## src/rtl/led_pwm_ctrl.sv

```systemverilog
// rtl/led_pwm_ctrl.sv - bus-programmed static LEDs plus two RGB LEDs with shadowed PWM dimming
module led_pwm_ctrl #(
  parameter int PRESCALE_W = 16,
  parameter int DUTY_W     = 8
) (
  input  logic        sys_clk,
  input  logic        rst,
  input  logic        req_valid,
  output logic        req_ready,
  input  logic        req_write,
  input  logic [3:0]  req_addr,
  input  logic [31:0] req_wdata,
  output logic        rsp_valid,
  output logic [31:0] rsp_rdata,
  output logic [3:0]  leds,
  output logic [2:0]  rgb_led_ld4,
  output logic [2:0]  rgb_led_ld5,
  output logic        period_start
);

  localparam logic [3:0] A_CTRL     = 4'd0;
  localparam logic [3:0] A_PRESCALE = 4'd1;
  localparam logic [3:0] A_LEDS     = 4'd2;
  localparam logic [3:0] A_LD4      = 4'd3;
  localparam logic [3:0] A_LD5      = 4'd4;
  localparam logic [3:0] A_STATUS   = 4'd5;
  localparam logic [DUTY_W-1:0] CNT_MAX = '1;

  logic                       en_q, en_d;
  logic [PRESCALE_W-1:0]      prescale_q, prescale_d;
  logic [3:0]                 leds_reg_q, leds_reg_d;
  logic [2:0][DUTY_W-1:0]     ld4_q, ld4_d, ld5_q, ld5_d;
  logic [2:0][DUTY_W-1:0]     sh4_q, sh4_d, sh5_q, sh5_d;
  logic [PRESCALE_W-1:0]      pre_cnt_q, pre_cnt_d;
  logic [DUTY_W-1:0]          pwm_cnt_q, pwm_cnt_d;
  logic                       rsp_valid_q, rsp_valid_d;
  logic [31:0]                rsp_rdata_q, rsp_rdata_d;
  logic [3:0]                 leds_q, leds_d;
  logic [2:0]                 ld4_out_q, ld4_out_d, ld5_out_q, ld5_out_d;
  logic                       period_start_q, period_start_d;

  logic        accept;
  logic        wr_en;
  logic        run;
  logic        tick;
  logic        wrap;
  logic [31:0] rd_data;

  always_comb begin
    rd_data = '0;
    case (req_addr)
      A_CTRL:     rd_data[0] = en_q;
      A_PRESCALE: rd_data[PRESCALE_W-1:0] = prescale_q;
      A_LEDS:     rd_data[3:0] = leds_reg_q;
      A_LD4:      for (int i = 0; i < 3; i++) rd_data[8*i +: DUTY_W] = ld4_q[i];
      A_LD5:      for (int i = 0; i < 3; i++) rd_data[8*i +: DUTY_W] = ld5_q[i];
      A_STATUS:   rd_data[DUTY_W-1:0] = pwm_cnt_q;
      default:    rd_data = '0;
    endcase
  end

  always_comb begin
    accept     = req_valid && !rsp_valid_q;
    wr_en      = accept && req_write;
    en_d       = en_q;
    prescale_d = prescale_q;
    leds_reg_d = leds_reg_q;
    ld4_d      = ld4_q;
    ld5_d      = ld5_q;
    if (wr_en) begin
      case (req_addr)
        A_CTRL:     en_d = req_wdata[0];
        A_PRESCALE: prescale_d = req_wdata[PRESCALE_W-1:0];
        A_LEDS:     leds_reg_d = req_wdata[3:0];
        A_LD4:      for (int i = 0; i < 3; i++) ld4_d[i] = req_wdata[8*i +: DUTY_W];
        A_LD5:      for (int i = 0; i < 3; i++) ld5_d[i] = req_wdata[8*i +: DUTY_W];
        default:    ;
      endcase
    end

    rsp_valid_d = accept;
    rsp_rdata_d = (accept && !req_write) ? rd_data : '0;

    // A disabling write stops the counters on its own edge so STATUS never shows a stray step
    run       = en_q && en_d;
    tick      = run && (pre_cnt_q == prescale_q);
    wrap      = tick && (pwm_cnt_q == CNT_MAX);
    pre_cnt_d = '0;
    pwm_cnt_d = '0;
    if (run) begin
      pre_cnt_d = tick ? '0 : pre_cnt_q + PRESCALE_W'(1);
      pwm_cnt_d = tick ? pwm_cnt_q + DUTY_W'(1) : pwm_cnt_q;
      if (wr_en && (req_addr == A_PRESCALE)) pre_cnt_d = '0;
    end

    // Shadows take the pre-edge duty, so a write landing on the wrap waits a full period
    sh4_d = sh4_q;
    sh5_d = sh5_q;
    if (!en_q || wrap) begin
      sh4_d = ld4_q;
      sh5_d = ld5_q;
    end

    for (int i = 0; i < 3; i++) begin
      ld4_out_d[i] = en_q && (pwm_cnt_q < sh4_q[i]);
      ld5_out_d[i] = en_q && (pwm_cnt_q < sh5_q[i]);
    end
    leds_d         = en_q ? leds_reg_q : '0;
    period_start_d = wrap;
  end

  always_ff @(posedge sys_clk or posedge rst) begin
    if (rst) begin
      en_q           <= 1'b0;
      prescale_q     <= '0;
      leds_reg_q     <= '0;
      ld4_q          <= '0;
      ld5_q          <= '0;
      sh4_q          <= '0;
      sh5_q          <= '0;
      pre_cnt_q      <= '0;
      pwm_cnt_q      <= '0;
      rsp_valid_q    <= 1'b0;
      rsp_rdata_q    <= '0;
      leds_q         <= '0;
      ld4_out_q      <= '0;
      ld5_out_q      <= '0;
      period_start_q <= 1'b0;
    end else begin
      en_q           <= en_d;
      prescale_q     <= prescale_d;
      leds_reg_q     <= leds_reg_d;
      ld4_q          <= ld4_d;
      ld5_q          <= ld5_d;
      sh4_q          <= sh4_d;
      sh5_q          <= sh5_d;
      pre_cnt_q      <= pre_cnt_d;
      pwm_cnt_q      <= pwm_cnt_d;
      rsp_valid_q    <= rsp_valid_d;
      rsp_rdata_q    <= rsp_rdata_d;
      leds_q         <= leds_d;
      ld4_out_q      <= ld4_out_d;
      ld5_out_q      <= ld5_out_d;
      period_start_q <= period_start_d;
    end
  end

  assign req_ready    = !rsp_valid_q;
  assign rsp_valid    = rsp_valid_q;
  assign rsp_rdata    = rsp_rdata_q;
  assign leds         = leds_q;
  assign rgb_led_ld4  = ld4_out_q;
  assign rgb_led_ld5  = ld5_out_q;
  assign period_start = period_start_q;

endmodule

```

## config.mk

```make
export PLATFORM = asap7
export DESIGN_NAME = led_pwm_ctrl
export DESIGN_NICKNAME = d
export VERILOG_FILES = /design/src/rtl/led_pwm_ctrl.sv
export SDC_FILE = /design/constraint.sdc
export NUM_CORES = 1
export LEC_CHECK = 0
export BUFFER_PORTS_ARGS = -buffer_cell BUFx2_ASAP7_75t_R
export CORE_ASPECT_RATIO = 0.5
export CORE_UTILIZATION = 26
export CORNER = BC
export DETAILED_ROUTE_END_ITERATION = 10
export HOLD_SLACK_MARGIN = 10.0
export PLACE_DENSITY = 0.49
export RECOVER_POWER = 100
export SYNTH_ARGS = -nofsm -noshare
export SYNTH_HDL_FRONTEND = slang
export SYNTH_SLANG_ARGS = --single-unit
```

## constraint.sdc

```tcl
# times in ps, capacitances in fF
create_clock -name sys_clk -period 1120 [get_ports sys_clk]
set_clock_uncertainty 15 [all_clocks]
set_input_delay 112 -clock sys_clk [delete_from_list [all_inputs] [get_ports sys_clk]]
set_output_delay 112 -clock sys_clk [all_outputs]
set_load 1 [all_outputs]
```

==> impl_metrics.yaml, run 1 <==
setup_path:
  path_common_cell: "OR4x1"
  ff2ff_setup_slack_ps: 602
  worstPathCellList: "XOR2x2, OR4x1, OR5x1, OR4x1, OAI21x1, BUFx2, AOI21x1"
  cpPeakStageDelay_ps: 119
  worstPathRequired_ps: 1155
  crit_family: "simple AND/OR/NAND/NOR gates"
  critical_path.max_fanout: 50
  cp.buffers_inverters: 1
  worst_path_max_delay_cell: "OR4x1"
  start_kind: "flip-flop"
  cp-end-kind: "flip-flop"
  crit_type: "flip-flop to flip-flop"
  arrival_ps: 552
drt:
  viasPerCell: 7.28
  drt_wl_total_mm: 2.99
  post_drt_wl_per_cell_um: 2.58
  vias: 8450
  ant_nets: 0
  remaining_drc_errors: 0
  first_pass_iters: 4
  drt_iter0_drc: 260
cells_and_area:
  diodes: 0
  fin_area_um2: 149
  seq_area_um2: 67.1
  syn_to_final_growth_pct: 16.0
  fin_nets: 1044
  stdcell_count: 1160
  fin_util_pct: 30.9
  fillers: 2179
  multi_input_area_um2: 53.5
  drive_gt1_share_pct: 34.8
timing:
  setup_viol: 0
  grt_setup_unrepaired: "false"
  setup_tns_ps: 0
  fin_ws_ps: 602
  slew_headroom_pct: -70.8
  finalCritPeriodShare_pct: 46.2
  max_slew.worst_pin.slew_ps: 547
  slew_viol_final: 180
  finalCriticalPeriod_ps: 518
  max_freq_ghz: 1.93
  hold_viol_final: 0
synth:
  syn_inst: 789
  ys_warn_count: 1
  synth_most_common_cell: "DFFASRHQNx1"
  synthTopCellsByCount: "DFFASRHQNx1, NAND2x1, OA21x2"
  ys_ff_latch: 177
  yosys.area.top_type: "DFFASRHQNx1"
  synth.distinct_cells: 35
  synth_comb_area_leader: "compound AO/OA/AOI/OAI gates"
  synthAdderAreaFrac_pct: 2.04
  netlist_area_um2: 128
  synthSimpleGateAreaFrac_pct: 13.0
  synth.area.top_cells: "DFFASRHQNx1, OA21x2, OA211x2, NAND2x1, AOI21x1"
  synth_flop_cell: "DFFASRHQNx1"
  postSynth.asyncResetShare_pct: 100
  syn_area_per_cell_um2: 0.163
  synth-compound-area-share_pct: 22.9
  ys_seq_area_share_pct: 52.2
  synth_xor_area_share_pct: 3.75
  synth_top_area_share_pct: 52.2
placed_design:
  place_inst: 1128
  placed_area_um2: 141
  pre_cts_ws_ps: 649
  port_buffers: 68
  place_hpwl_mm: 1.98
  gp_congestion: 0.543
floorplan:
  fp-row-count: 57
  die-area_um2: 592
  die_x_um: 33.4
  boundaryPins: 85
  start_util_pct: 26.6
  die_h_um: 17.7
  coreArea_um2: 483
global_route:
  grt_usage_pct: 6.20
  grt_pass1_wl_mm: 4.57
  grt_max_degree: 99
  grt_pass1_vias: 7699
  overflow: 0
pwr:
  p_comb_share_pct: 20.4
  p_clk_share_pct: 37.8
  peakVddDrop_mv: 1.63
  p_seq_share_pct: 41.8
  p_per_area_nw_per_um2: 5070
  netSwitchingFraction_pct: 29.1
  internal-power_w: 0.000536
  power_leakage_nw: 75.8
  p_switching_w: 0.000220
job:
  maxCapViolations: 2
cts:
  htreeDepth: 4
  clkLatencyLatePin_ps: 64
  clock-sinks: 177
  cts.repair.resized: 0
  path_clk_slew_ps: 11
  clock_tree.root_cell: "BUFx8"
  cts_made_buffers: 17
  cts_tree: "built"
  clk_path_buf_depth: 2
  cts_hold_buf: 0
  post-cts-setup-buffer-count: 0
status:
  status: "finished, violations left"
  violations: "max-capacitance violations, max-slew violations"
worst_hold_path:
  min_path_type: "flip-flop to flip-flop"
## worst paths after layout
path                                 to  cells past startpoint     startpoint
min                            sh5_q[3]                      1       ld5_q[3]
min in group asynchronous  period_start                      2            rst
min reg2reg                    sh5_q[3]                      1       ld5_q[3]
max reg2reg                    sh4_q[2]                      7  prescale_q[8]
max in group asynchronous  pre_cnt_q[3]                      3            rst
max                            sh4_q[2]                      7  prescale_q[8]
## routing by layer
layer | up-vias | GRT usage [%] | wire length [µm]
M5 | 0 | 1.74 | 83
M3 | 383 | 11.3 | 1390
M2 | 5011 | 15.7 | 1320
M7 | - | 0 | 0
M4 | 89 | 1.78 | 190
M1 | 2967 | - | -
M6 | 0 | 0 | 0
## power by group through the flow
stage	logic, W	clock network (W)	registers [W]
2_1_floorplan	0.000140	0	0.000313
3_3_place_gp	0.000153	0	0.000318
3_5_place_dp	0.000154	0	0.000319
4_1_cts	0.000155	0.000290	0.000315
5_1_grt	0.000162	0.000298	0.000320
6_report	0.000154	0.000286	0.000316
## placed cells by master, fill, tap and decap left out, types with 16 or more instances in the layout
| master | count |
|---|---|
| XOR2x2 | 23 |
| OA21x2 | 75 |
| MAJx2 | 20 |
| OA211x2 | 62 |
| OA222x2 | 18 |
| TIEHIx1 | 177 |
| BUFx16f | 16 |
| AOI21x1 | 52 |
| NAND2x1 | 81 |
| NOR2x1 | 31 |
| OR2x2 | 17 |
| DFFASRHQNx1 | 177 |
| INVx1 | 69 |
| BUFx2 | 71 |
## layout make-up
type	instances	share of cell area, %
clock buffer	25	4.63
clock inverter	7	0.617
inverter	69	2.03
multi-input combinational	482	35.9
sequential	177	45.0
tap	143	2.80
tie	185	5.43
timing repair buffer	72	3.54
## logic make-up after synthesis
family | count (synthesis)
AO/OA/AOI/OAI | 247
AND/OR/NAND/NOR | 185
flip-flops | 177
buffers and inverters | 128
XOR/XNOR | 30
adder cells (fa/ha/maj) | 20
other | 2
## metrics by stage
step	total power [W]	hold WS, ps
finish	0.000756	24.9
global route	0.000780	27.1
CTS	0.000760	26.7
detailed placement	0.000473	27.5
global placement	0.000471	27.3
floorplan	0.000453	25.1
## state kept, by name (all words and copies together) (netlist names)
| signal | cells |
|---|---|
| rsp_rdata | 24 |
| leds | 4 |
| sh5_q | 24 |
| ld5_q | 24 |
| en_q | 1 |
| rgb_led_ld4 | 3 |
| prescale_q | 16 |
| pwm_cnt_q | 8 |
| sh4_q | 24 |
| leds_reg_q | 4 |
| rsp_valid | 1 |
| rgb_led_ld5 | 3 |
| period_start | 1 |
| pre_cnt_q | 16 |
| ld4_q | 24 |
No activity file was read; power rests on OpenSTA's default activity.
==> run 2, diff against run 1 <==
==> constraint.sdc (replaced) <==
# times in ps, capacitances in fF
create_clock -name sys_clk -period 495 [get_ports sys_clk]
set_clock_uncertainty 15 [all_clocks]
set_input_delay 49.5 -clock sys_clk [delete_from_list [all_inputs] [get_ports sys_clk]]
set_output_delay 49.5 -clock sys_clk [all_outputs]
set_load 1 [all_outputs]
==> impl_metrics.yaml, run 2 (same netlist as run 1, synthesis figures left out) <==
placed_design:
  place_inst: 1136
  port_buffers: 68
  place_hpwl_mm: 2.05
  gp_congestion: 0.545
  placed_area_um2: 142
drt:
  vias: 8827
  drt_wl_total_mm: 3.01
  drt_iter0_drc: 231
  viasPerCell: 7.20
  remaining_drc_errors: 0
  ant_nets: 0
  post_drt_wl_per_cell_um: 2.46
  wl_m2_mm: 1.29
  dr_wl_m4_um: 197
  first_pass_iters: 4
  m3_length_mm: 1.43
cts:
  path_clk_slew_ps: 11
  clkLatencyLatePin_ps: 61
  clock-sinks: 177
  post-cts-setup-buffer-count: 0
  clk_path_buf_depth: 2
  cts_tree: "built"
  htreeDepth: 4
  cts_made_buffers: 17
  clock_tree.root_cell: "BUFx8"
job:
  maxCapViolations: 1
timing:
  max_slew.worst_pin.slew_ps: 502
  hold_viol_final: 0
  finalCritPeriodShare_pct: 83.5
  setup_tns_ps: 0
  finalCriticalPeriod_ps: 413
  slew_headroom_pct: -56.8
  setup_viol: 0
  grt_setup_unrepaired: "false"
  slew_viol_final: 73
  holdWs_ps: 11.8
  max_freq_ghz: 2.42
status:
  violations: "max-capacitance violations, max-slew violations"
  status: "finished, violations left"
floorplan:
  coreArea_um2: 483
  boundaryPins: 85
  start_util_pct: 26.6
  die_h_um: 17.7
  die_x_um: 33.4
  die-area_um2: 592
  fp-row-count: 57
pwr:
  power_leakage_nw: 78.6
  peakVddDrop_mv: 3.01
  p_per_area_nw_per_um2: 11000
  total_power_w: 0.00170
setup_path:
  r2r_cells: 7
  arrival_ps: 447
  worstPathRequired_ps: 529
  start_kind: "flip-flop"
  crit_type: "flip-flop to flip-flop"
  critical_path.max_fanout: 50
  cp-end-kind: "flip-flop"
global_route:
  grt_pass1_vias: 8083
  grt_max_degree: 73
  overflow: 0
  grt_usage_pct: 6.23
  grt_pass1_wl_mm: 4.61
cells_and_area:
  drive_gt1_share_pct: 38.8
  seq_area_um2: 67.1
  multi_input_area_um2: 53.5
  syn_to_final_growth_pct: 19.5
  fin_nets: 1110
  fillers: 2240
  final_cell_mix: "DFFASRHQNx1, TIEHIx1, BUFx2, NAND2x1, OA21x2"
  stdcell_count: 1226
  diodes: 0
  fin_area_um2: 154
worst_hold_path:
  min_path_cells: 4
  min_path_type: "input port to flip-flop"
run 2: cell count changes in the layout (fill, tap and decap cells not counted), sizes merged:
cell	change
INV	-2
BUF	+68
run 2: what timing repair did:
item                                   4_1_cts  5_1_grt
resized for setup                            0        0
hold buffers                                54        4
endpoints found under the hold margin       70        8
run 2: path summary, 6_finish.rpt:
path / from / to / slack [ps]
hold / removal: req_wdata[19] / ld4_q[19] / 12
setup reg to reg: pre_cnt_q[0] / sh5_q[0] / 82
setup / recovery: pre_cnt_q[0] / sh5_q[0] / 82
max in group asynchronous: rst / prescale_q[7] / 148
min in group asynchronous: rst / period_start / 101
hold reg to reg: ld5_q[15] / sh5_q[15] / 21
run 2: report_power, final:
| group | internal, W | switching [W] | leakage [nW] | total (W) |
|---|---|---|---|---|
| Clock | 0.000394 | 0.000230 | 7.07 | 0.000624 |
| Sequential | 0.000608 | 0.000104 | 21.3 | 0.000712 |
| Combinational | 0.000204 | 0.000155 | 50.2 | 0.000360 |
| Total | 0.00121 | 0.000489 | 78.6 | 0.00170 |
run 2: layout make-up:
cell class,instances,share of cell area [%]
clock buffer,27,4.47
sequential,177,43.7
clock inverter,5,0.437
multi-input combinational,482,34.9
timing repair buffer,138,6.58
tap,143,2.72
tie,185,5.27
inverter,69,1.97
run 2: layer usage:
layer | GRT usage (%) | vias up | part of all wire [%]
M4 | 1.45 | 90 | 6.5
M3 | 11.8 | 465 | 47
M5 | 1.76 | 0 | 3.1
M2 | 15.5 | 5173 | 43
M7 | 0 | - | 0
M6 | 0 | 0 | 0
M1 | - | 3099 | -
run 2: through the flow:
step / setup WS, ps / util (%)
3_5_place_dp: 149 / 29.4
6_report: 81.8 / 31.8
2_1_floorplan: 97.0 / -
4_1_cts: 143 / 31.8
3_3_place_gp: 149 / 29.4
5_1_grt: 70.8 / 31.8
run 2: worst max-delay path: stages (launching register included):
cell,delay (ps)
DFFASRHQNx1,58
XOR2x2,25
OR4x1,25
OR5x1,38
OR4x1,116
OAI21x1,32
BUFx3,42
AOI21x1,12
==> run 3, diff against run 2 <==
--- a/config.mk
+++ b/config.mk
@@ -5,6 +5,7 @@
 export SDC_FILE = /design/constraint.sdc
 export NUM_CORES = 1
 export LEC_CHECK = 0
+export ABC_AREA = 1
 export BUFFER_PORTS_ARGS = -buffer_cell BUFx2_ASAP7_75t_R
 export CORE_ASPECT_RATIO = 0.5
 export CORE_UTILIZATION = 26
==> constraint.sdc (replaced) <==
# times in ps, capacitances in fF
create_clock -name sys_clk -period 405 [get_ports sys_clk]
set_clock_uncertainty 15 [all_clocks]
set_input_delay 40.5 -clock sys_clk [delete_from_list [all_inputs] [get_ports sys_clk]]
set_output_delay 40.5 -clock sys_clk [all_outputs]
set_load 1 [all_outputs]
==> impl_metrics.yaml, run 3 <==
status:
  status: "finished, final reports clean"
setup_path:
  critical_path.max_fanout: 29
  ff2ff_setup_slack_ps: 62
  crit_family: "simple AND/OR/NAND/NOR gates"
  worstPathRequired_ps: 434
  r2r_cells: 10
  r2r-start: "pwm_cnt_q[1]"
  cp.buffers_inverters: 2
  worstPathCellList: "NOR2x2, NAND2x1, NOR2x1, NAND2x2, NOR3x1, INVx1, OAI21x1, BUFx2, NOR2x1, NOR2x1"
  arrival_ps: 372
  path_common_cell: "NOR2x1"
  crit_type: "flip-flop to flip-flop"
  worst_path_max_delay_cell: "DFFASRHQNx1"
  cpPeakStageDelay_ps: 70
  cp-startpoint: "pwm_cnt_q[1]"
  start_kind: "flip-flop"
  reg2reg_to: "sh4_q[9]"
  cp-end-kind: "flip-flop"
timing:
  setup_viol: 0
  hold_viol_final: 0
  max_slew.worst_pin.slew_ps: 194
  finalCriticalPeriod_ps: 343
  max_freq_ghz: 2.91
  setup_tns_ps: 0
  grt_setup_unrepaired: "false"
  slew_headroom_pct: 39.3
  slew_viol_final: 0
  finalCritPeriodShare_pct: 84.8
cells_and_area:
  drive_gt1_share_pct: 23.7
  fin_util_pct: 30.6
  syn_to_final_growth_pct: 16.3
  final_cell_mix: "INVx1, NOR2x1, DFFASRHQNx1, TIEHIx1, BUFx2"
  diodes: 0
  fin_area_um2: 173
  final_common_cell: "INVx1"
  fin_nets: 1397
global_route:
  grt_usage_pct: 5.85
  overflow: 0
  grt_pass1_wl_mm: 4.89
  grt_pass1_vias: 8848
  grt_max_degree: 60
synth:
  synthTopCellsByCount: "INVx1, NOR2x1, DFFASRHQNx1"
  ys_warn_count: 1
  synth.distinct_cells: 39
  synth_top_area_share_pct: 45.0
  synthSimpleGateAreaFrac_pct: 23.0
  synthAdderAreaFrac_pct: 0.880
  synth-compound-area-share_pct: 16.2
  syn_area_per_cell_um2: 0.139
  yosys.area.top_type: "DFFASRHQNx1"
  synth.area.top_cells: "DFFASRHQNx1, NOR2x1, INVx1, AO21x1, AOI21x1"
  synth_comb_area_leader: "simple AND/OR/NAND/NOR gates"
  syn_inst: 1076
  ys_ff_latch: 177
  synth_most_common_cell: "INVx1"
  ys_seq_area_share_pct: 45.0
  postSynth.asyncResetShare_pct: 100
  netlist_area_um2: 149
  synth_flop_cell: "DFFASRHQNx1"
  synth_xor_area_share_pct: 5.41
pwr:
  total_power_w: 0.00228
  p_clk_share_pct: 31.5
  p_switching_w: 0.000830
  power_leakage_nw: 82.2
  p_comb_share_pct: 34.3
  p_seq_share_pct: 34.2
  peakVddDrop_mv: 5.02
  internal-power_w: 0.00145
  netSwitchingFraction_pct: 36.4
  p_per_area_nw_per_um2: 13100
drt:
  post_drt_wl_per_cell_um: 2.11
  viasPerCell: 6.35
  first_pass_iters: 3
  remaining_drc_errors: 0
  vias: 9688
  drt_iter0_drc: 151
  drt_wl_total_mm: 3.22
  ant_nets: 0
floorplan:
  fp-row-count: 62
  die_h_um: 18.9
  boundaryPins: 85
  start_util_pct: 26.4
  die-area_um2: 679
  coreArea_um2: 566
  die_x_um: 35.9
job:
  maxCapViolations: 0
placed_design:
  port_buffers: 68
  gp_congestion: 0.541
  place_hpwl_mm: 2.26
  placed_area_um2: 164
cts:
  clock_tree.root_cell: "BUFx8"
  path_clk_slew_ps: 13
  htreeDepth: 4
  post-cts-setup-buffer-count: 0
  cts_made_buffers: 17
  clk_path_buf_depth: 2
  cts_tree: "built"
  clock-sinks: 177
  clkLatencyLatePin_ps: 62
worst_hold_path:
  min_path_type: "input port to flip-flop"
  holdPathEnd: "ld5_q[11]"
  min_path_cells: 5
  hold_start: "req_wdata[11]"
[run 3: cell types whose count changed after synthesis, moves of 12 or more]
cell / delta
AND2x2: +12
AO32x1: +23
OA211x2: -55
NOR2x2: +44
OR2x2: -15
INVx1: +138
OA222x2: -18
OA21x2: -58
AO21x1: +76
OA22x2: -12
NAND2x1: -34
XNOR2x2: +20
NOR2x1: +161
[run 3: layout make-up]
| type | count | area (µm²) |
|---|---|---|
| fill | 2707 | 392 |
| clock inverter | 9 | 0.685 |
| tie | 185 | 8.09 |
| inverter | 207 | 9.07 |
| tap | 156 | 4.55 |
| timing repair buffer | 138 | 10.3 |
| multi-input combinational | 631 | 67.6 |
| sequential | 177 | 67.1 |
| clock buffer | 22 | 6.04 |
[run 3: through the flow]
step,cells,worst slack (ps),hold WS (ps)
3_5_place_dp,1445,92.4,21.8
3_3_place_gp,1445,93.5,21.6
5_1_grt,1525,47.0,11.2
6_report,1525,61.7,13.9
4_1_cts,1525,94.8,10.1
2_1_floorplan,1259,16.0,20.8
[run 3: logic make-up after synthesis]
logic type | Yosys count
compound gates | 222
xor+xnor | 50
fa+ha+maj | 10
buf+inv | 266
flops | 177
other cells | 2
simple gates | 349
[run 3: worst register-to-register path, stage by stage, from the launching register on]
cell	delay, ps
DFFASRHQNx1	70
NOR2x2	18
NAND2x1	15
NOR2x1	18
NAND2x2	12
NOR3x1	20
INVx1	16
OAI21x1	14
BUFx2	70
NOR2x1	46
NOR2x1	10
[run 3: power groups by stage]
stage / logic [W] / clock network, W / registers, W
detailed placement: 0.000773 / 0 / 0.000791
finish: 0.000781 / 0.000718 / 0.000779
global route: 0.000826 / 0.000749 / 0.000788
floorplan: 0.000704 / 0 / 0.000782
CTS: 0.000787 / 0.000730 / 0.000780
global placement: 0.000773 / 0 / 0.000789
[run 3: layer usage]
metal	routed length, µm	GRT usage [%]	share of wire, %	vias to the layer above
M1	-	-	-	3707
M2	1500	14.9	47	5601
M3	1490	11.0	46	295
M4	139	1.48	4.3	85
M5	84	1.27	2.6	0
M6	0	0	0	0
M7	0	0	0	-
[run 3: worst max path at each step]
stage	to	slack, ps	cells after the start
after global placement	sh5_q[6]	93	10
after global routing	sh5_q[17]	47	10
final	sh4_q[9]	62	10
after floorplan	en_q	16	1
after detailed placement	sh5_q[5]	92	10
after CTS	sh4_q[15]	95	9
[run 3: timing repair]
| item | CTS | global route |
|---|---|---|
| hold endpoints to repair | 103 | 0 |
| resized for setup | 0 | 0 |
| hold buffers | 49 | 0 |
